This run uses the ASAP7 PDK with modified .lib files. The gates' delay, capacitance and power values were changed, so the results differ from those of the original ASAP7. The other PDK files (.lef, .gds, wire RC) are unchanged.

<file path="src/rtl/l2_ram_pkg.sv">
// Shared widths and request/response records for the L2 data array controller.
// The controller's parameter defaults come from here, so the records and ports stay in step.
package l2_ram_pkg;

  localparam int L2_RAM_ADDR_W = 10;
  localparam int L2_RAM_DATA_W = 256;
  localparam int L2_RAM_STRB_W = L2_RAM_DATA_W / 8;
  localparam int L2_RAM_TAG_W  = 4;

  typedef struct packed {
    logic                     write;
    logic [L2_RAM_ADDR_W-1:0] addr;
    logic [L2_RAM_DATA_W-1:0] wdata;
    logic [L2_RAM_STRB_W-1:0] strb;
    logic [L2_RAM_TAG_W-1:0]  tag;
  } l2_ram_req_t;

  typedef struct packed {
    logic [L2_RAM_DATA_W-1:0] rdata;
    logic [L2_RAM_TAG_W-1:0]  tag;
  } l2_ram_rsp_t;

endpackage

</file>
<file path="src/rtl/l2_rsp_fifo.sv">
// Small synchronous FIFO with occupancy count; head is read straight from storage.
// Pointers wrap modulo DEPTH, so any depth from 1 upward works.
module l2_rsp_fifo
  import l2_ram_pkg::*;
#(
  parameter int  DEPTH = 3,
  parameter type T     = l2_ram_rsp_t
) (
  input  logic                         clk,
  input  logic                         rst_n,
  input  logic                         push,
  input  T                             push_data,
  input  logic                         pop,
  output T                             head,
  output logic [$clog2(DEPTH+1)-1:0]   count
);

  localparam int CNT_W = $clog2(DEPTH + 1);
  localparam int PTR_W = (DEPTH > 1) ? $clog2(DEPTH) : 1;
  localparam logic [PTR_W-1:0] LAST = PTR_W'(DEPTH - 1);
  localparam logic [CNT_W-1:0] FULL = CNT_W'(DEPTH);

  T                 mem [DEPTH];
  logic [PTR_W-1:0] wr_ptr;
  logic [PTR_W-1:0] rd_ptr;
  logic [CNT_W-1:0] cnt;

  function automatic logic [PTR_W-1:0] bump(input logic [PTR_W-1:0] p);
    return (p == LAST) ? '0 : p + PTR_W'(1);
  endfunction

  // NOTE: the storage array is deliberately not reset; validity is defined by the
  // pointers and count alone, which keeps the entries plain enable flops.
  always_ff @(posedge clk) begin
    if (push) mem[wr_ptr] <= push_data;
  end

  // NOTE: all state here uses non-blocking assignment so every register samples
  // pre-edge values regardless of block ordering.
  always_ff @(posedge clk) begin
    if (!rst_n) begin
      wr_ptr <= '0;
      rd_ptr <= '0;
      cnt    <= '0;
    end else begin
      if (push) wr_ptr <= bump(wr_ptr);
      if (pop)  rd_ptr <= bump(rd_ptr);
      case ({push, pop})
        2'b10:   cnt <= cnt + CNT_W'(1);
        2'b01:   cnt <= cnt - CNT_W'(1);
        default: cnt <= cnt;
      endcase
    end
  end

  assign head  = mem[rd_ptr];
  assign count = cnt;

  a_no_overflow: assert property (@(posedge clk) disable iff (!rst_n)
    !(push && !pop && cnt == FULL));

  a_no_underflow: assert property (@(posedge clk) disable iff (!rst_n)
    !(pop && cnt == '0));

endmodule

</file>
<file path="src/rtl/l2_data_ram_ctrl.sv">
// Initiator-side controller for the single-port 1024x256 L2 data array.
// Reads are credit-limited against the response FIFO so unheld array data is never dropped.
module l2_data_ram_ctrl
  import l2_ram_pkg::*;
#(
  parameter int ADDR_W    = L2_RAM_ADDR_W,
  parameter int DATA_W    = L2_RAM_DATA_W,
  parameter int STRB_W    = L2_RAM_STRB_W,
  parameter int TAG_W     = L2_RAM_TAG_W,
  parameter int RSP_DEPTH = 3
) (
  input  logic              clk_i,
  input  logic              rst_n_i,
  input  logic              req_valid_i,
  output logic              req_ready_o,
  input  logic              req_write_i,
  input  logic [ADDR_W-1:0] req_addr_i,
  input  logic [DATA_W-1:0] req_wdata_i,
  input  logic [STRB_W-1:0] req_strb_i,
  input  logic [TAG_W-1:0]  req_tag_i,
  output logic              rsp_valid_o,
  input  logic              rsp_ready_i,
  output logic [DATA_W-1:0] rsp_rdata_o,
  output logic [TAG_W-1:0]  rsp_tag_o,
  output logic              ram_cs_o,
  output logic              ram_we_o,
  output logic [ADDR_W-1:0] ram_addr_o,
  output logic [DATA_W-1:0] ram_wdata_o,
  output logic [STRB_W-1:0] ram_strb_o,
  input  logic [DATA_W-1:0] ram_rdata_i,
  output logic              busy_o
);

  localparam int CNT_W = $clog2(RSP_DEPTH + 1);
  localparam logic [CNT_W:0] CREDITS = (CNT_W + 1)'(RSP_DEPTH);

  l2_ram_req_t      req;
  l2_ram_rsp_t      push_data;
  l2_ram_rsp_t      head;
  logic             issue;
  logic             issue_rd;
  logic             pop;
  logic             s1_vld;
  logic [TAG_W-1:0] s1_tag;
  logic [CNT_W-1:0] fifo_cnt;
  logic [CNT_W:0]   reserved;

  assign req = '{write: req_write_i, addr: req_addr_i, wdata: req_wdata_i,
                 strb: req_strb_i, tag: req_tag_i};

  // A read holds its credit from issue until its response is popped; writes share the
  // gate only to keep the acceptance rule uniform.
  assign reserved    = {1'b0, fifo_cnt} + {{CNT_W{1'b0}}, s1_vld};
  assign req_ready_o = rst_n_i && (reserved < CREDITS);
  assign issue       = req_valid_i && req_ready_o;
  assign issue_rd    = issue && !req.write;

  assign ram_cs_o    = issue;
  assign ram_we_o    = issue && req.write;
  assign ram_addr_o  = req.addr;
  assign ram_wdata_o = req.wdata;
  assign ram_strb_o  = req.strb;

  always_ff @(posedge clk_i) begin
    if (!rst_n_i) s1_vld <= 1'b0;
    else          s1_vld <= issue_rd;
  end

  always_ff @(posedge clk_i) begin
    if (issue_rd) s1_tag <= req.tag;
  end

  // The array mux moves on every cycle, so capture happens whenever s1_vld is set,
  // independent of rsp_ready_i; the credit check guarantees room.
  assign push_data = '{rdata: ram_rdata_i, tag: s1_tag};
  assign pop       = rsp_valid_o && rsp_ready_i;

  l2_rsp_fifo #(
    .DEPTH (RSP_DEPTH),
    .T     (l2_ram_rsp_t)
  ) u_rsp_fifo (
    .clk       (clk_i),
    .rst_n     (rst_n_i),
    .push      (s1_vld),
    .push_data (push_data),
    .pop       (pop),
    .head      (head),
    .count     (fifo_cnt)
  );

  assign rsp_valid_o = (fifo_cnt != '0);
  assign rsp_rdata_o = head.rdata;
  assign rsp_tag_o   = head.tag;
  assign busy_o      = s1_vld || rsp_valid_o;

  a_credit_bound: assert property (@(posedge clk_i) disable iff (!rst_n_i)
    reserved <= CREDITS);

  a_rsp_hold: assert property (@(posedge clk_i) disable iff (!rst_n_i)
    rsp_valid_o && !rsp_ready_i |=> rsp_valid_o && $stable(rsp_rdata_o) && $stable(rsp_tag_o));

endmodule

</file>
<file path="config.mk">
export PLATFORM = asap7
export DESIGN_NAME = l2_data_ram_ctrl
export DESIGN_NICKNAME = d
export VERILOG_FILES = /design/src/rtl/l2_ram_pkg.sv /design/src/rtl/l2_rsp_fifo.sv /design/src/rtl/l2_data_ram_ctrl.sv
export SDC_FILE = /design/constraint.sdc
export NUM_CORES = 1
export LEC_CHECK = 0
export ABC_AREA = 1
export BUFFER_PORTS_ARGS = -buffer_cell BUFx2_ASAP7_75t_R
export CAP_MARGIN = 20
export CORE_AREA = 1 1 37.6 37.8
export CORNER = TC
export DETAILED_ROUTE_END_ITERATION = 8
export DIE_AREA = 0 0 38.6 38.8
export PLACE_DENSITY = 0.68
export REMOVE_ABC_BUFFERS = 1
export SETUP_SLACK_MARGIN = 10.0
export SLEW_MARGIN = 5
export SYNTH_ARGS = -nofsm -noshare
export SYNTH_HDL_FRONTEND = slang
export SYNTH_SLANG_ARGS = --single-unit
export TC_NLDM_LIB_FILES = /design/modified/asap7sc7p5t_AO_RVT_TT_nldm_211120.lib /design/modified/asap7sc7p5t_INVBUF_RVT_TT_nldm_220122.lib /design/modified/asap7sc7p5t_OA_RVT_TT_nldm_211120.lib /design/modified/asap7sc7p5t_SIMPLE_RVT_TT_nldm_211120.lib /design/modified/asap7sc7p5t_SEQ_RVT_TT_nldm_220123.lib
</file>
<file path="constraint.sdc">
# times in ps, capacitances in fF
create_clock -name clk_i -period 245 [get_ports clk_i]
set_clock_uncertainty 15 [all_clocks]
set_input_delay 12.25 -clock clk_i [delete_from_list [all_inputs] [get_ports clk_i]]
set_output_delay 12.25 -clock clk_i [all_outputs]
set_load 2 [all_outputs]
</file>
<file path="asap7_excerpts/config.mk">
# From asap7/config.mk (excerpt)
# The design's config.mk overrides what is set with ?=.
export DONT_USE_CELLS          = *x1p*_ASAP7* *xp*_ASAP7*
export DONT_USE_CELLS          += SDF* ICG*
export IO_PLACER_H             ?= M4
export IO_PLACER_V             ?= M5
export PLACE_DENSITY ?= 0.60
export MIN_ROUTING_LAYER       ?= M2
export MIN_CLK_ROUTING_LAYER   ?= M4
export MAX_ROUTING_LAYER       ?= M7
</file>
<file path="asap7_excerpts/tech.lef">
# From asap7/lef/asap7_tech_1x_201209.lef (excerpt)
LAYER M1
  TYPE ROUTING ;
  DIRECTION VERTICAL ;
  PITCH 0.036 ;
  WIDTH 0.018 ;
END M1
LAYER M2
  TYPE ROUTING ;
  DIRECTION HORIZONTAL ;
  WIDTH 0.018 ;
  PITCH 0.045 0.036 ;
END M2
LAYER M3
  TYPE ROUTING ;
  DIRECTION VERTICAL ;
  PITCH 0.036 ;
  WIDTH 0.018 ;
END M3
LAYER M4
  TYPE ROUTING ;
  DIRECTION HORIZONTAL ;
  PITCH 0.048 ;
  WIDTH 0.024 ;
END M4
LAYER M5
  TYPE ROUTING ;
  DIRECTION VERTICAL ;
  PITCH 0.048 ;
  WIDTH 0.024 ;
END M5
LAYER M6
  TYPE ROUTING ;
  DIRECTION HORIZONTAL ;
  PITCH 0.064 ;
  WIDTH 0.032 ;
END M6
LAYER M7
  TYPE ROUTING ;
  DIRECTION VERTICAL ;
  PITCH 0.064 ;
  WIDTH 0.032 ;
  TYPE ROUTING ;
  DIRECTION VERTICAL ;
END M7
# From asap7/lef/asap7sc7p5t_28_R_1x_220121a.lef (excerpt)
SITE asap7sc7p5t
  CLASS CORE ;
  SIZE 0.054 BY 0.270 ;
END asap7sc7p5t
</file>
<file path="asap7_excerpts/setRC.tcl">
# From asap7/setRC.tcl (excerpt)
# Resistance in kohm and capacitance in fF, per um of wire. Final timing uses extracted values instead.
set_layer_rc -layer M2 -resistance 4.62311E-02 -capacitance 1.84542E-01
set_layer_rc -layer M3 -resistance 3.63251E-02 -capacitance 1.53955E-01
set_layer_rc -layer M4 -resistance 2.03083E-02 -capacitance 1.89434E-01
set_layer_rc -layer M5 -resistance 1.93005E-02 -capacitance 1.71593E-01
set_layer_rc -layer M6 -resistance 1.18619E-02 -capacitance 1.76146E-01
set_layer_rc -layer M7 -resistance 1.25311E-02 -capacitance 1.47030E-01
set_wire_rc -signal -resistance 3.23151E-02 -capacitance 1.73323E-01
set_wire_rc -clock -resistance 5.13971E-02 -capacitance 1.44549E-01
</file>
<file path="asap7_excerpts/modified/cells.lib">
/* Modified .lib (not the original ASAP7 values) */
/* Excerpt of the modified library that the flow read. It holds, for a selection of cell families,
   the type with the most instances after synthesis of the first run. It also covers part of the
   worst setup path after synthesis of the first run. Delay tables are given for some arcs of that
   path, cut to the rows and columns near its slews and loads. Where several tables fit an arc's
   edges, the slowest sets its delay; tables that set no delay on this path are left out. Further
   tables are examples, with their first few index points only. Units and nominal conditions, the
   same in each file, are given once. Everything else is left out. */
/* /design/modified/asap7sc7p5t_AO_RVT_TT_nldm_211120.lib (modified) */
library (asap7sc7p5t_AO_RVT_TT_nldm_211120) {
  delay_model : table_lookup;
  capacitive_load_unit (1,ff);
  leakage_power_unit : "1pW";
  time_unit : "1ps";
  voltage_unit : "1V";
  nom_voltage : 0.7;
  lu_table_template (delay_template_7x7_x1) {
    variable_1 : input_net_transition;
    variable_2 : total_output_net_capacitance;
  }
  cell (AO21x1_ASAP7_75t_R) {
    area : 0.08748;
    leakage_power () {
      value : 196.559;
    }
    pin (Y) {
      direction : output;
      function : "(A1 * A2) + (B)";
      timing () {
        related_pin : "A1";
        timing_sense : positive_unate;
        timing_type : combinational;
        cell_rise (delay_template_7x7_x1) {
          index_1 ("5, 10, 20");
          index_2 ("0.72, 1.44, 2.88");
          values ( \
            "23.2233, 27.7815, 36.0641", \
            "24.7664, 29.3224, 37.5974", \
            "27.601, 32.1617, 40.4536" \
          );
        }
      }
    }
    pin (A1) {
      direction : input;
      capacitance : 0.500422;
    }
    pin (A2) {
      direction : input;
      capacitance : 0.513018;
    }
    pin (B) {
      direction : input;
      capacitance : 0.513663;
    }
  }
}
/* /design/modified/asap7sc7p5t_INVBUF_RVT_TT_nldm_220122.lib (modified) */
library (asap7sc7p5t_INVBUF_RVT_TT_nldm_211120) {
  lu_table_template (delay_template_7x7_x1) {
    variable_1 : input_net_transition;
    variable_2 : total_output_net_capacitance;
  }
  cell (BUFx2_ASAP7_75t_R) {
    area : 0.0729;
    leakage_power () {
      value : 248.295;
    }
    pin (Y) {
      direction : output;
      function : "A";
      timing () {
        related_pin : "A";
        timing_sense : positive_unate;
        timing_type : combinational;
        cell_rise (delay_template_7x7_x1) {
          index_1 ("5, 10");
          index_2 ("1.44, 2.88");
          values ( \
            "15.0824, 18.0353", \
            "16.6656, 19.5565" \
          );
        }
      }
    }
    pin (A) {
      direction : input;
      capacitance : 0.59305;
    }
  }
  cell (INVx1_ASAP7_75t_R) {
    area : 0.04374;
    leakage_power () {
      value : 50.1356;
    }
    pin (Y) {
      direction : output;
      function : "!A";
      timing () {
        related_pin : "A";
        timing_sense : negative_unate;
        timing_type : combinational;
        cell_rise (delay_template_7x7_x1) {
          index_1 ("40, 80");
          index_2 ("1.44, 2.88");
          values ( \
            "31.0479, 42.3542", \
            "42.185, 58.111" \
          );
        }
      }
    }
    pin (A) {
      direction : input;
      capacitance : 0.650924;
    }
  }
}
/* /design/modified/asap7sc7p5t_OA_RVT_TT_nldm_211120.lib (modified) */
library (asap7sc7p5t_OA_RVT_TT_nldm_211120) {
  lu_table_template (delay_template_7x7_x1) {
    variable_1 : input_net_transition;
    variable_2 : total_output_net_capacitance;
  }
  power_lut_template (power_template_7x7_x1) {
    variable_1 : input_transition_time;
    variable_2 : total_output_net_capacitance;
  }
  cell (OA21x2_ASAP7_75t_R) {
    area : 0.10206;
    leakage_power () {
      value : 332.527;
    }
    pin (Y) {
      direction : output;
      function : "(A1 * B) + (A2 * B)";
      internal_power () {
        related_pin : "B";
        when : "(!A1 * A2)";
        rise_power (power_template_7x7_x1) {
          index_1 ("5, 10, 20");
          index_2 ("1.44, 2.88, 5.76");
          values ( \
            "0.284909, 0.298677, 0.312646", \
            "0.278835, 0.292188, 0.306514", \
            "0.271971, 0.278153, 0.293712" \
          );
        }
      }
    }
    pin (A1) {
      direction : input;
      capacitance : 0.477028;
    }
    pin (A2) {
      direction : input;
      capacitance : 0.503006;
    }
    pin (B) {
      direction : input;
      capacitance : 0.492482;
    }
  }
  cell (OAI21x1_ASAP7_75t_R) {
    area : 0.11664;
    pin (Y) {
      direction : output;
      function : "(!A1 * !A2) + (!B)";
      timing () {
        related_pin : "A2";
        timing_sense : negative_unate;
        timing_type : combinational;
        cell_fall (delay_template_7x7_x1) {
          index_1 ("40, 80, 160");
          index_2 ("2.88, 5.76");
          values ( \
            "25.0521, 35.2267", \
            "32.0155, 44.092", \
            "41.5472, 57.1909" \
          );
        }
      }
    }
    pin (A1) {
      direction : input;
      capacitance : 0.956664;
    }
    pin (A2) {
      direction : input;
      capacitance : 0.819147;
    }
    pin (B) {
      direction : input;
      capacitance : 1.07559;
    }
  }
}
/* /design/modified/asap7sc7p5t_SIMPLE_RVT_TT_nldm_211120.lib (modified) */
library (asap7sc7p5t_SIMPLE_RVT_TT_nldm_211120) {
  lu_table_template (delay_template_7x7_x1) {
    variable_1 : input_net_transition;
    variable_2 : total_output_net_capacitance;
  }
  power_lut_template (power_template_7x7_x1) {
    variable_1 : input_transition_time;
    variable_2 : total_output_net_capacitance;
  }
  cell (AND2x2_ASAP7_75t_R) {
    area : 0.08748;
    leakage_power () {
      value : 161.769;
    }
    pin (Y) {
      direction : output;
      function : "(A * B)";
      timing () {
        related_pin : "A";
        timing_sense : positive_unate;
        timing_type : combinational;
        cell_rise (delay_template_7x7_x1) {
          index_1 ("5, 10, 20");
          index_2 ("1.44, 2.88, 5.76");
          values ( \
            "33.3567, 39.5077, 50.1944", \
            "35.436, 41.5684, 52.2963", \
            "39.3989, 45.5207, 56.2212" \
          );
        }
      }
    }
    pin (A) {
      direction : input;
      capacitance : 0.367328;
    }
    pin (B) {
      direction : input;
      capacitance : 0.400005;
    }
  }
  cell (NAND2x1_ASAP7_75t_R) {
    area : 0.08748;
    leakage_power () {
      value : 176.997;
    }
    pin (Y) {
      direction : output;
      function : "(!A) + (!B)";
      timing () {
        related_pin : "A";
        timing_sense : negative_unate;
        timing_type : combinational;
        cell_rise (delay_template_7x7_x1) {
          index_1 ("5, 10, 20");
          index_2 ("0.72, 1.44, 2.88");
          values ( \
            "16.292, 20.9458, 30.0228", \
            "18.9852, 23.7918, 32.8384", \
            "24.7286, 29.4446, 38.6033" \
          );
        }
      }
      internal_power () {
        related_pin : "B";
        rise_power (power_template_7x7_x1) {
          index_1 ("5, 10");
          index_2 ("0.72, 1.44, 2.88");
          values ( \
            "0.27727, 0.288299, 0.297233", \
            "0.266362, 0.275003, 0.284999" \
          );
        }
      }
    }
    pin (A) {
      direction : input;
      capacitance : 0.821852;
    }
    pin (B) {
      direction : input;
      capacitance : 0.821975;
    }
  }
  cell (NOR2x1_ASAP7_75t_R) {
    area : 0.08748;
    leakage_power () {
      value : 137.866;
    }
    pin (Y) {
      direction : output;
      function : "(!A * !B)";
      timing () {
        related_pin : "B";
        timing_sense : negative_unate;
        timing_type : combinational;
        cell_rise (delay_template_7x7_x1) {
          index_1 ("5, 10, 20, 40");
          index_2 ("0.72, 1.44, 2.88");
          values ( \
            "10.6859, 14.5118, 21.928", \
            "12.6275, 16.5482, 23.8841", \
            "15.9613, 20.5728, 28.1099", \
            "20.3783, 26.5381, 36.2188" \
          );
        }
      }
    }
    pin (A) {
      direction : input;
      capacitance : 0.951292;
    }
    pin (B) {
      direction : input;
      capacitance : 0.966321;
    }
  }
  cell (OR3x1_ASAP7_75t_R) {
    area : 0.08748;
    leakage_power () {
      value : 100.762;
    }
    pin (Y) {
      direction : output;
      function : "(A) + (B) + (C)";
      timing () {
        related_pin : "A";
        timing_sense : positive_unate;
        timing_type : combinational;
        cell_rise (delay_template_7x7_x1) {
          index_1 ("5, 10");
          index_2 ("0.72, 1.44");
          values ( \
            "14.7682, 18.1652", \
            "16.6282, 20.0187" \
          );
        }
      }
    }
    pin (A) {
      direction : input;
      capacitance : 0.496868;
    }
    pin (B) {
      direction : input;
      capacitance : 0.464572;
    }
    pin (C) {
      direction : input;
      capacitance : 0.464812;
    }
  }
  cell (XOR2x2_ASAP7_75t_R) {
    area : 0.16038;
    leakage_power () {
      value : 217.758;
    }
    pin (Y) {
      direction : output;
      function : "(A * !B) + (!A * B)";
      timing () {
        related_pin : "A";
        timing_sense : negative_unate;
        timing_type : combinational;
        when : "B";
        cell_rise (delay_template_7x7_x1) {
          index_1 ("20, 40, 80");
          index_2 ("1.44, 2.88");
          values ( \
            "38.9068, 42.8593", \
            "44.3473, 48.3393", \
            "52.2026, 56.1737" \
          );
        }
      }
    }
    pin (A) {
      direction : input;
      capacitance : 0.95767;
    }
    pin (B) {
      direction : input;
      capacitance : 1.01091;
    }
  }
}
/* /design/modified/asap7sc7p5t_SEQ_RVT_TT_nldm_220123.lib (modified) */
library (asap7sc7p5t_SEQ_RVT_TT_nldm_220123) {
  lu_table_template (delay_template_7x7) {
    variable_1 : input_net_transition;
    variable_2 : total_output_net_capacitance;
  }
  power_lut_template (passive_power_template_7x1) {
    variable_1 : input_transition_time;
  }
  cell (DFFHQNx1_ASAP7_75t_R) {
    area : 0.2916;
    leakage_power () {
      value : 250.413;
    }
    pin (QN) {
      direction : output;
      function : "IQN";
      timing () {
        related_pin : "CLK";
        timing_sense : non_unate;
        timing_type : rising_edge;
        cell_fall (delay_template_7x7) {
          index_1 ("5, 10");
          index_2 ("2.88, 5.76");
          values ( \
            "74.86, 90.6414", \
            "77.0675, 92.8494" \
          );
        }
      }
    }
    pin (CLK) {
      direction : input;
      capacitance : 0.474736;
      internal_power () {
        when : "(!D * !QN)";
        fall_power (passive_power_template_7x1) {
          index_1 ("5, 10");
          values ( \
            "0.780418, 0.775751" \
          );
        }
      }
    }
    pin (D) {
      direction : input;
      capacitance : 0.558822;
    }
    ff (IQN,IQNN) {
      clocked_on : "CLK";
      next_state : "!D";
    }
  }
}
</file>
The following results are with the modified .lib, not the original.
# After elaboration in Yosys (flattened, before gate mapping)
# Memories as Yosys holds them, arrays and structs flattened. A register that Yosys moved wholly into a read port is not among the register bits.
# Index checks and enable logic that the tools add are counted.
# op_classes
add_sub_neg,5
eq_ne,4
n_mux,7
reduce_logical,9
magnitude_cmp,1
# ops
op,count
$mux W2,4
$add A2 B1 Y2 const B,3
$eq A2 B2 Y1 const B,3
$logic_and A1 B1 Y1,5
$pmux W2 S2,1
$reduce_bool A2 Y1,2
$add A2 B1 Y3,1
$lt A3 B2 Y1 const B,1
$eq A2 B1 Y1 const B,1
$mux W1,2
$sub A2 B1 Y2 const B,1
$logic_not A1 Y1,1
$logic_or A1 B1 Y1,1
# totals
inputBits,563
mem_bits_rw,780
out_inout_bits,563
memories,1
register_bits,11
wordCells,32
# mem_list
name,words,word_bits,rd,rd_ports_with_merged_regs,write_ports,line_no,rtl
u_rsp_fifo.mem,3,260,1,1,1,l2_rsp_fifo.sv:23,T mem [DEPTH];

# Logic depth before layout (Yosys ltp)
# Gate-level depths: netlist of the first run.
# depth
ltp_word,5
mapped_depth,7
depth_no_buf,5

# By module
# From an unflattened synthesis of the first run, not the netlist that was laid out.
# unflattened
hier_cells,4826
area_unflattened_um2,601.571
# modules_own_cells
mod,n_inst,seq_area_each_um2,area_each_um2,cells_each
l2_rsp_fifo,1,229.781,575.327,4490
l2_data_ram_ctrl,1,1.458,26.244,336

# Worst setup path after synthesis of the first run
# No wires, ideal clock.
# synth_timing
kind,reg2reg
startpoint,"register u_rsp_fifo.cnt[0], in the netlist u_rsp_fifo.count[0]"
endpoint,"register u_rsp_fifo.cnt[0], in the netlist u_rsp_fifo.count[0]"
slack_ps,-34.8
stages_incl_launch_ff,6
synth_period_minus_slack_ps,279.8
path_buffers,0
setup_time_ps,27.0
required_time_ps,203.0
arrival_ps,237.9
cell_sequence,DFFHQNx1 > INVx1 > OAI21x1 > XOR2x2 > XOR2x2 > NOR2x1
# synth_between
elab_chain_len,4
elab_cells_between_ends,8
cone_classes,add/sub: 2; eq/ne: 2; mux: 1; reduce/logical: 3
# synth_rtl
element,line_no,rtl
from (decl),l2_rsp_fifo.sv:26,logic [CNT_W-1:0] cnt;
from (signal assigned),l2_rsp_fifo.sv:49,2'b10: cnt <= cnt + CNT_W'(1);
from (signal assigned),l2_rsp_fifo.sv:50,2'b01: cnt <= cnt - CNT_W'(1);
from (signal assigned),l2_rsp_fifo.sv:51,default: cnt <= cnt;
$reduce_bool A2 Y1,l2_data_ram_ctrl.sv:91,assign rsp_valid_o = (fifo_cnt != '0);
$logic_and A1 B1 Y1,l2_data_ram_ctrl.sv:76,assign pop = rsp_valid_o && rsp_ready_i;
$eq A2 B1 Y1 or $eq A2 B2 Y1 (tied branches),l2_rsp_fifo.sv:48,"case ({push, pop})"
$pmux W2 S2 or $reduce_bool A2 Y1 (tied branches),n/a,
# Several ways; a longest one is shown, not always the timed one.
# A chain may end at the register's enable or synchronous reset.

# Cells and area after synthesis of the first run, for the excerpt's cell types
# synth_cells_by_type
cell,count,total_area_um2
DFFHQNx1,793,231.239
OA21x2,776,79.199
NAND2x1,640,55.987
BUFx2,494,36.013
INVx1,278,12.160
NOR2x1,268,23.445
AO21x1,266,23.270
OAI21x1,9,1.050
OR3x1,5,0.437
XOR2x2,2,0.321
AND2x2,1,0.087
other types (13),509,80.773
total,4041,543.980

# Cell delays on the worst setup path before layout of the first run
# No wires, ideal clock.
# synth_launch
kind,reg2reg
launch_clk_at_ps,0.0
# synth_arcs
cell,arc,edges,input_slew_ps,fanout,load_fF,cell_delay_ps,t_out_ps
DFFHQNx1,CLK->QN,rise->fall,0.0,6,4.55,81.8,81.8
INVx1,A->Y,fall->rise,57.7,3,2.28,43.8,125.6
OAI21x1,A2->Y,rise->fall,51.3,5,3.56,29.5,155.1
XOR2x2,A->Y,fall->rise,37.3,1,0.87,42.0,197.2
XOR2x2,A->Y,rise->fall,11.5,1,0.96,28.5,225.7
NOR2x1,B->Y,fall->rise,11.4,1,0.56,12.2,237.9
# synth_capture
arrival_ps,237.9
required_time_ps,203.0
slack_ps,-34.8

The following results are with the modified .lib, not the original.
==> run metrics, run 1 <==
run status finished with violations; failing checks negative setup slack; number of cell rows 136; detailed-route DRC error count 0; synthesized instance count 4041; die area 1498 um^2; critical path depth 4; worst-margin pin slew 196.2 ps; final net count 6383; worst endpoint data arrival time 384 ps; final core utilization 52.39%; total core area 1342 um^2; H-tree depth 2; routability cong. 0.7605; Initial DRT Pass Iterations 5; PortBufs 529; final worst path period share 167.7%; ANT cells 0; logic gate share of total power 35.3%; DRT iter0 DRCs 718; top-count cell post-synth DFFHQNx1; RSZ-0062 raised after global routing yes; Slew headroom 38.69%; Slew Limit Fails 0; Die X 38.60 um; dpl hpwl 20330 um; RR Endpoint u_rsp_fifo.mem[0][227]; min-delay src ram_rdata_i[55]; CTS tree done; via/cell ratio 7.044; Worst EP required 218 ps; Root Buffer BUFx8; Max Clock Freq 2434 MHz; TritonCTS Buffers 42; critical path's largest stage delay 92 ps; Syn Area/Cell 0.1346 um^2; CTS sink cnt 793; Worst Setup Path Type register to primary output; hold_ws 2.118 ps; register bit total from synthesis 793; P_int 0.01406 W; post-synthesis sequential area ratio 42.51%; first-pass GRT wire length 31400 um; I/O pin cnt 1126; P per Cell Area 25710 nW/um^2; Yosys cell types 24; sequential power share 42.5%; GRT Residual Overflow 0; Clock transition at path regs 16 ps; area leader, netlist DFFHQNx1; final worst setup slack -165.8 ps; # Max-Cap Violations 0; most frequent cells after synthesis 793 x DFFHQNx1, 776 x OA21x2, 640 x NAND2x1, 494 x BUFx2, 278 x INVx1; initial core utilization 40.52%; Synth area leaders DFFHQNx1 43%, OA21x2 15%, NAND2x1 10%; power share of the clock group 22.2%; WHS Path Cells 7; Sw Ratio 22.24%; Post-Syn Area 544.0 um^2; Min-Delay Path Class input port to register; Final setup viols 1051; Hold Fails Final Rpt 0; maximum root-to-sink buffer count 3; RR Startpoint u_rsp_fifo.wr_ptr[1]; via count 43620; switching power 0.004021 W; drt wl/cell 4.083 um; Tot GR Track Use 19.01%; vias in the first global route 36080; top-area cell type share of the netlist area 42.51%; final wirelength 25280 um; Antenna Violating Nets Remaining 0; worst reg-to-reg path cell count 6; critical path peak fanout 65; share of cells above drive strength 1 56.96%; ys flop type DFFHQNx1; VDD IR max 0.009945 V; hold endpoint u_rsp_fifo.mem[1][59]; Lkg Pwr 1052 nW; CP Cell Sequence BUFx3 -> BUFx10 -> OAI22x1 -> BUFx3; Layout area overhead 29.29%; Startpoint Class register; fraction of registers with async set or reset after synthesis 0%; fillers 6075; CP most frequent cell BUFx3; pin count of the biggest net entering global routing 66; CP top delay family flip-flops; worst skew pair latency 90 ps; Critical Path End Type primary output; buffers plus inverters on the worst setup path 3; Final min period 410.8 ps; Ys Warns 1; critical path's slowest cell DFFHQNx3; R2R setup slack -96 ps; Die H 38.80 um
cells by family after synthesis:
family | after synthesis | share of synthesized area, %
AO/OA/AOI/OAI | 1319 | 26.21
AND/OR/NAND/NOR | 1057 | 18.50
buffers and inverters | 870 | 12.72
flip-flops | 793 | 42.51
XOR/XNOR | 2 | 0.05897
cell usage in the layout (no fill, tap or decap), drive strengths merged:
| master | synthesis | layout |
|---|---|---|
| NOR2 | 268 | 268 |
| OAI21 | 9 | 9 |
| OR3 | 5 | 5 |
| INV | 281 | 293 |
| AND3 | 1 | 1 |
| AO21 | 266 | 266 |
| OR4 | 1 | 1 |
| DFFHQN | 793 | 793 |
| OR2 | 1 | 1 |
| XOR2 | 2 | 2 |
| OAI22 | 260 | 260 |
| OA211 | 2 | 2 |
| BUF | 589 | 2384 |
| AOI21 | 4 | 4 |
| OA21 | 776 | 776 |
| CKINVDC | 0 | 3 |
| OA31 | 2 | 2 |
| NAND2 | 780 | 780 |
| AND2 | 1 | 1 |
stage by stage:
step	setup TNS (ps)	setup slack (ps)	total power, W	area, um^2	std cells
floorplan	-2405110	-3352	0.01286	487.1	3452
global placement	-50746	-63.88	0.01314	563.9	4554
detailed placement	-50879	-65.82	0.01316	563.9	4554
CTS	-77637	-150.0	0.01766	656.4	5575
global route	-92552	-167.1	0.01839	703.3	6192
finish	-79461	-165.8	0.01808	703.3	6192
power groups by stage:
| stage | Clock (W) | Combinational (W) | Sequential [W] |
|---|---|---|---|
| final | 0.00401 | 0.00638 | 0.00769 |
| after global routing | 0.00410 | 0.00656 | 0.00772 |
| after CTS | 0.00399 | 0.00598 | 0.00769 |
| after detailed placement | 0 | 0.00531 | 0.00784 |
| after global placement | 0 | 0.00529 | 0.00784 |
| after floorplan | 0 | 0.00500 | 0.00786 |
tightest hold or removal path, delay by kind of cell:
kind            cells  cell delay, ps
buf+inv             6              90
compound gates      1              26
worst max path at each step:
| stage | from | endpoint | slack (ps) |
|---|---|---|---|
| 6_report | register | rsp_rdata_o[77] | -166 |
| 5_1_grt | register | rsp_rdata_o[74] | -167 |
| 3_3_place_gp | u_rsp_fifo.wr_ptr[0] | u_rsp_fifo.mem[0][83] | -64 |
| 4_1_cts | register | rsp_rdata_o[152] | -150 |
| 3_5_place_dp | u_rsp_fifo.wr_ptr[1] | u_rsp_fifo.mem[0][83] | -66 |
| 2_1_floorplan | register | rsp_rdata_o[0] | -3352 |
layout make-up:
cell class | instances | area (um^2) | area share, %
clock buffers | 60 | 15.40 | 2.189
clock inverters | 15 | 2.289 | 0.3255
inverters | 281 | 12.50 | 1.777
multi-input cells | 2378 | 243.8 | 34.66
flip-flops and latches | 793 | 231.3 | 32.89
well taps | 341 | 9.944 | 1.414
repair buffers | 2324 | 188.1 | 26.75
repair_timing:
action | CTS | global route
pin swaps | 19 | 35
hold buffers | 930 | 610
resized for setup | 175 | 62
endpoints found under the hold margin | 781 | 335
gates cloned | 3 | 6
setup buffers | 13 | 1
setup endpoints to repair | 1054 | 1057
sequential cells by signal (all words and copies together) (netlist names), named ones only:
| name | cells |
|---|---|
| s1_tag | 4 |
| s1_vld | 1 |
| u_rsp_fifo.rd_ptr | 2 |
| u_rsp_fifo.mem | 780 |
| u_rsp_fifo.wr_ptr | 2 |
| u_rsp_fifo.count | 2 |
metal layers:
metal	wire, um	vias up	GRT usage [%]
M2	5180	22540	24.41
M7	24	-	0.1430
M3	6595	3216	19.65
M4	7118	1294	26.97
M1	-	16430	-
M5	5802	106	26.90
M6	559	26	4.237
(Power assumes the default switching activity.)
==> run 2, diff against run 1 <==
- CORE_AREA: 1 1 37.6 37.8 -> unset
- CORE_MARGIN: unset -> 2.5
- CORE_UTILIZATION: unset -> 49
- DIE_AREA: 0 0 38.6 38.8 -> unset
- PLACE_DENSITY: 0.68 -> 0.79
The following results are with the modified .lib, not the original.
==> run 2 against run 1 <==
Effect of this change:
- the flow still finishes with violations (negative setup slack)
- sequential share of layout area fell by 0.25 points
- clock power barely moved
- non-clock buffer count fell by 24
- sequential power barely moved
- first-iteration DRC count rose by 9.1%
- utilization rose by 12 points
- maximum frequency fell by 0.67%
- die area fell by 2.0%
- largest power group unchanged
- highest routed layer unchanged
==> run metrics, run 2 (same netlist as run 1, synthesis figures left out) <==
hold_ws 1.358 ps; CTS tree done; worst endpoint data arrival time 386 ps; most frequent cells in the layout 1876 x BUFx2, 791 x DFFHQNx1, 776 x OA21x2; max reg flops 780; Worst EP required 218 ps; Final setup viols 1053; maximum root-to-sink buffer count 3; routed wl M4 7909 um; Tot GR Track Use 19.87%; failing checks negative setup slack; M2 WL 5026 um; Max Clock Freq 2418 MHz; Min-Delay Path Class input port to register; run status finished with violations; CTS sink cnt 793; fillers 4057; number of cells after detailed placement 4450; initial core utilization 49.65%; share of cells above drive strength 1 57.04%; Initial DRT Pass Iterations 4; Hold Fails Final Rpt 0; DRT iter0 DRCs 783; Final Power 0.01842 W; total core area 1096 um^2; worst-margin pin slew 117.1 ps; final net count 6360; Root Buffer BUFx8; Critical Path End Type primary output; Slew headroom 63.39%; RR Startpoint u_rsp_fifo.wr_ptr[1]; final worst setup slack -168.6 ps; P per Cell Area 26000 nW/um^2; M3 wire len 8006 um; H-tree depth 2; final worst path period share 168.8%; pre-CTS WS -60.29 ps; routability cong. 0.7523; Lkg Pwr 1090 nW; Startpoint Class register; pin count of the biggest net entering global routing 69; VDD IR max 0.01281 V; final wirelength 27740 um; Worst Setup Path Type register to primary output; Layout area overhead 30.28%; final non-filler cell total 6133; critical path peak fanout 40; min-delay src ram_rdata_i[141]; first-pass GRT wire length 32330 um; vias in the first global route 36470; GRT Residual Overflow 0; detailed-route DRC error count 0; ANT cells 0; # Max-Cap Violations 0; number of cell rows 122; I/O pin cnt 1126; Slew Limit Fails 0; most common cell after layout, fill and taps aside BUFx2; PortBufs 529; via count 46020; Clock transition at path regs 21 ps; Antenna Violating Nets Remaining 0; Top reg by flops u_rsp_fifo.mem; Die X 38.32 um; Top Registers u_rsp_fifo.mem (780), s1_tag (4); via/cell ratio 7.504; TritonCTS Buffers 41; Final min period 413.6 ps; RSZ-0062 raised after global routing yes; die area 1468 um^2; dpl hpwl 20620 um; worst skew pair latency 92 ps; drt wl/cell 4.524 um; Die H 38.32 um
## run 2: cell count changes in the layout (fill, tap and decap cells not counted), moves of 2 or more
cell | previous run | this run
INVx5 | 3 | 1
BUFx2 | 1923 | 1876
BUFx8 | 13 | 15
BUFx6f | 103 | 81
NOR2x2 | 4 | 19
BUFx10 | 17 | 15
BUFx4 | 0 | 7
BUFx24 | 1 | 6
NOR2x1 | 264 | 249
BUFx12f | 27 | 54
BUFx16f | 37 | 44
INVx11 | 0 | 2
## run 2: stage by stage
step | instance area, um^2 | util, % | TNS (ps)
5_1_grt | 708.7 | 64.68 | -88513
6_report | 708.7 | 64.68 | -81074
2_1_floorplan | 487.1 | - | -2405110
3_3_place_gp | 557.3 | 50.86 | -46351
3_5_place_dp | 557.3 | 50.86 | -45433
4_1_cts | 643.8 | 58.75 | -71928
## run 2: path summary, 6_finish.rpt
path,to,slack [ps],depth (start not counted)
worst max-delay path,rsp_rdata_o[67],-169,6
worst min-delay path,u_rsp_fifo.mem[0][145],1,7
worst max register to register,u_rsp_fifo.mem[1][234],-114,6
worst min register to register,u_rsp_fifo.mem[0][247],71,2
## run 2: area by class of cell
cell class	instances	area [um^2]	share of cell area, %
multi-input combinational	2378	244.7	34.52
sequential	793	231.3	32.64
inverter	281	12.71	1.794
timing repair inverter	2	0.3791	0.05349
clock buffer	60	15.78	2.226
clock inverter	13	1.808	0.2551
timing repair buffer	2300	193.1	27.25
tap	306	8.923	1.259
## run 2: worst max-delay path, stage by stage, from the launching register on
cell	delay (ps)
DFFHQNx3	94
BUFx6f	27
BUFx6f	22
BUFx12f	17
AO21x1	51
OAI22x1	27
BUFx3	25
## run 2: power by group
part	internal, W	total (W)	switching (W)
clock network	0.00258	0.00401	0.00143
registers	0.00709	0.00772	0.000626
logic	0.00456	0.00669	0.00214
## run 2: layer usage
layer,up-vias,GRT usage (%),part of all wire (%)
M6,10,4.185,2.2
M2,23390,22.99,18
M1,16380,-,-
M7,-,0.2850,0.15
M4,1500,29.74,29
M3,4631,21.18,29
M5,102,28.56,22
## run 2: what timing repair did
item / in CTS / in global routing
hold buffers: 906 / 608
gates cloned: 1 / 33
hold endpoints to repair: 781 / 345
pin swaps: 16 / 82
endpoints found under the setup margin: 1053 / 1057
resized for setup: 94 / 248
setup buffers: 2 / 60
==> run 3, diff against run 2 <==
- SKIP_LAST_GASP: unset -> 1
The following results are with the modified .lib, not the original.
==> run 3 against run 2 <==
Effect of this change:
- the flow still finishes with violations (negative setup slack)
- via count down 2.0%
- flip-flop and latch count unchanged
- register-to-register slack better by 22 ps
- combinational power down 5.8%
- non-clock buffer count down 71
- cell count down 1.2%
- setup slack better by 6.1 ps
- utilization down 1.5 points
- highest routed layer unchanged
==> run metrics, run 3 (same netlist as run 1, synthesis figures left out) <==
Worst EP required 218 ps; critical path depth 6; max reg flops 780; CTS tree done; DRT iter0 DRCs 869; Initial DRT Pass Iterations 7; most frequent cells in the layout 1994 x BUFx2, 791 x DFFHQNx1, 776 x OA21x2; P_int 0.01392 W; Critical Path End Type primary output; critical path's largest stage delay 91 ps; final net count 6289; maximum root-to-sink buffer count 3; I/O pin cnt 1126; failing checks negative setup slack; worst skew pair latency 90 ps; number of cells after detailed placement 4450; CP Cell Sequence BUFx3 -> BUFx12f -> BUFx12f -> AO21x1 -> OAI22x1 -> BUFx3; critical path peak fanout 26; VDD IR max 0.01238 V; R2R setup slack -93 ps; via count 45100; H-tree depth 2; most common cell after layout, fill and taps aside BUFx2; Sw Ratio 22.71%; number of cell rows 122; die area 1468 um^2; Startpoint Class register; Worst Setup Path Type register to primary output; CP top delay family buffers and inverters; M2 WL 4819 um; RR Startpoint u_rsp_fifo.wr_ptr[0]; final worst path period share 166.3%; drt wl/cell 4.442 um; Final min period 407.5 ps; Die X 38.32 um; Final setup viols 1053; Layout area overhead 27.19%; Antenna Violating Nets Remaining 0; via/cell ratio 7.439; worst-margin pin slew 107.3 ps; # Max-Cap Violations 0; Die H 38.32 um; Design Area, Final 691.9 um^2; vias in the first global route 36370; switching power 0.004091 W; PortBufs 529; routed wl M4 7717 um; final wirelength 26930 um; dpl hpwl 20620 um; buffers plus inverters on the worst setup path 4; hold_ws 2.163 ps; Top Registers u_rsp_fifo.mem (780), s1_tag (4); Clock transition at path regs 23 ps; initial core utilization 49.65%; logic gate share of total power 35.0%; RSZ-0062 raised after global routing yes; TritonCTS Buffers 41; Hold Fails Final Rpt 0; worst reg-to-reg path cell count 6; final worst setup slack -162.5 ps; final core utilization 63.14%; pin count of the biggest net entering global routing 69; Top reg by flops u_rsp_fifo.mem; worst endpoint data arrival time 380 ps; run status finished with violations; ANT cells 0; M3 wire len 7535 um; first-pass GRT wire length 32250 um; fillers 4285; Slew headroom 66.46%; setup TNS -78808 ps; GRT Residual Overflow 0; Lkg Pwr 1014 nW; P per Cell Area 26040 nW/um^2; RR Endpoint u_rsp_fifo.mem[2][36]; critical path's slowest cell DFFHQNx3; final non-filler cell total 6062; Max Clock Freq 2454 MHz; Min-Delay Path Class input port to register; Tot GR Track Use 19.81%; Critical Path Sink rsp_rdata_o[73]; share of cells above drive strength 1 56.20%; power share of the clock group 22.2%; detailed-route DRC error count 0; CTS sink cnt 793; total core area 1096 um^2; DP Area 557.3 um^2; Root Buffer BUFx8; sequential power share 42.8%; Slew Limit Fails 0; routability cong. 0.7523
[run 3: cell count changes in the layout (fill, tap and decap cells not counted), sizes merged]
cell and delta:
BUF -71
[run 3: routing by layer]
| layer | up-vias | part of all wire (%) | track usage (%) |
|---|---|---|---|
| M2 | 22970 | 18 | 22.94 |
| M7 | - | 0.27 | 0.3975 |
| M1 | 16240 | - | - |
| M4 | 1439 | 29 | 29.55 |
| M3 | 4303 | 28 | 20.95 |
| M6 | 16 | 2.4 | 4.501 |
| M5 | 124 | 23 | 28.48 |
[run 3: worst min-delay path, stage by stage]
cell,delay (ps)
BUFx2,13
BUFx2,15
BUFx2,15
BUFx2,15
BUFx2,16
BUFx2,18
OA21x2,27
[run 3: power groups by stage]
stage	combinational, W	sequential, W	clock [W]
floorplan	0.00500	0.00786	0
global placement	0.00528	0.00784	0
detailed placement	0.00531	0.00785	0
CTS	0.00580	0.00769	0.00396
global route	0.00646	0.00775	0.00407
finish	0.00630	0.00772	0.00400
[run 3: layout make-up]
| type | instances | area, um^2 | share of cell area (%) |
|---|---|---|---|
| Clock buffer | 60 | 15.78 | 2.280 |
| Clock inverter | 13 | 1.808 | 0.2613 |
| Inverter | 281 | 12.71 | 1.838 |
| Multi-Input combinational cell | 2378 | 243.6 | 35.21 |
| Sequential cell | 793 | 231.3 | 33.43 |
| Tap cell | 306 | 8.923 | 1.290 |
| Timing Repair Buffer | 2229 | 177.4 | 25.64 |
| Timing Repair inverter | 2 | 0.3353 | 0.04847 |
[run 3: repair_timing]
action / in CTS / in global routing
gates cloned: 1 / 7
pin swaps: 14 / 34
setup endpoints to repair: 1053 / 1057
setup buffers: 2 / 15
endpoints found under the hold margin: 781 / 346
hold buffers: 906 / 608
gates resized for setup: 46 / 51
[run 3: how the worst min path moves through the flow]
stage,from,to,cells after the start
2_1_floorplan,req_tag_i[0],s1_tag[0],2
6_report,ram_rdata_i[124],u_rsp_fifo.mem[2][128],7
3_5_place_dp,req_wdata_i[216],ram_wdata_o[216],0
4_1_cts,ram_rdata_i[178],u_rsp_fifo.mem[2][182],2
5_1_grt,ram_rdata_i[152],u_rsp_fifo.mem[0][156],7
3_3_place_gp,req_wdata_i[216],ram_wdata_o[216],0
[run 3: through the flow]
stage	worst slack, ps	total power, W
after floorplan	-3352	0.01286
after global routing	-166.8	0.01828
after detailed placement	-60.29	0.01316
after CTS	-138.3	0.01746
after global placement	-62.59	0.01312
final	-162.5	0.01802
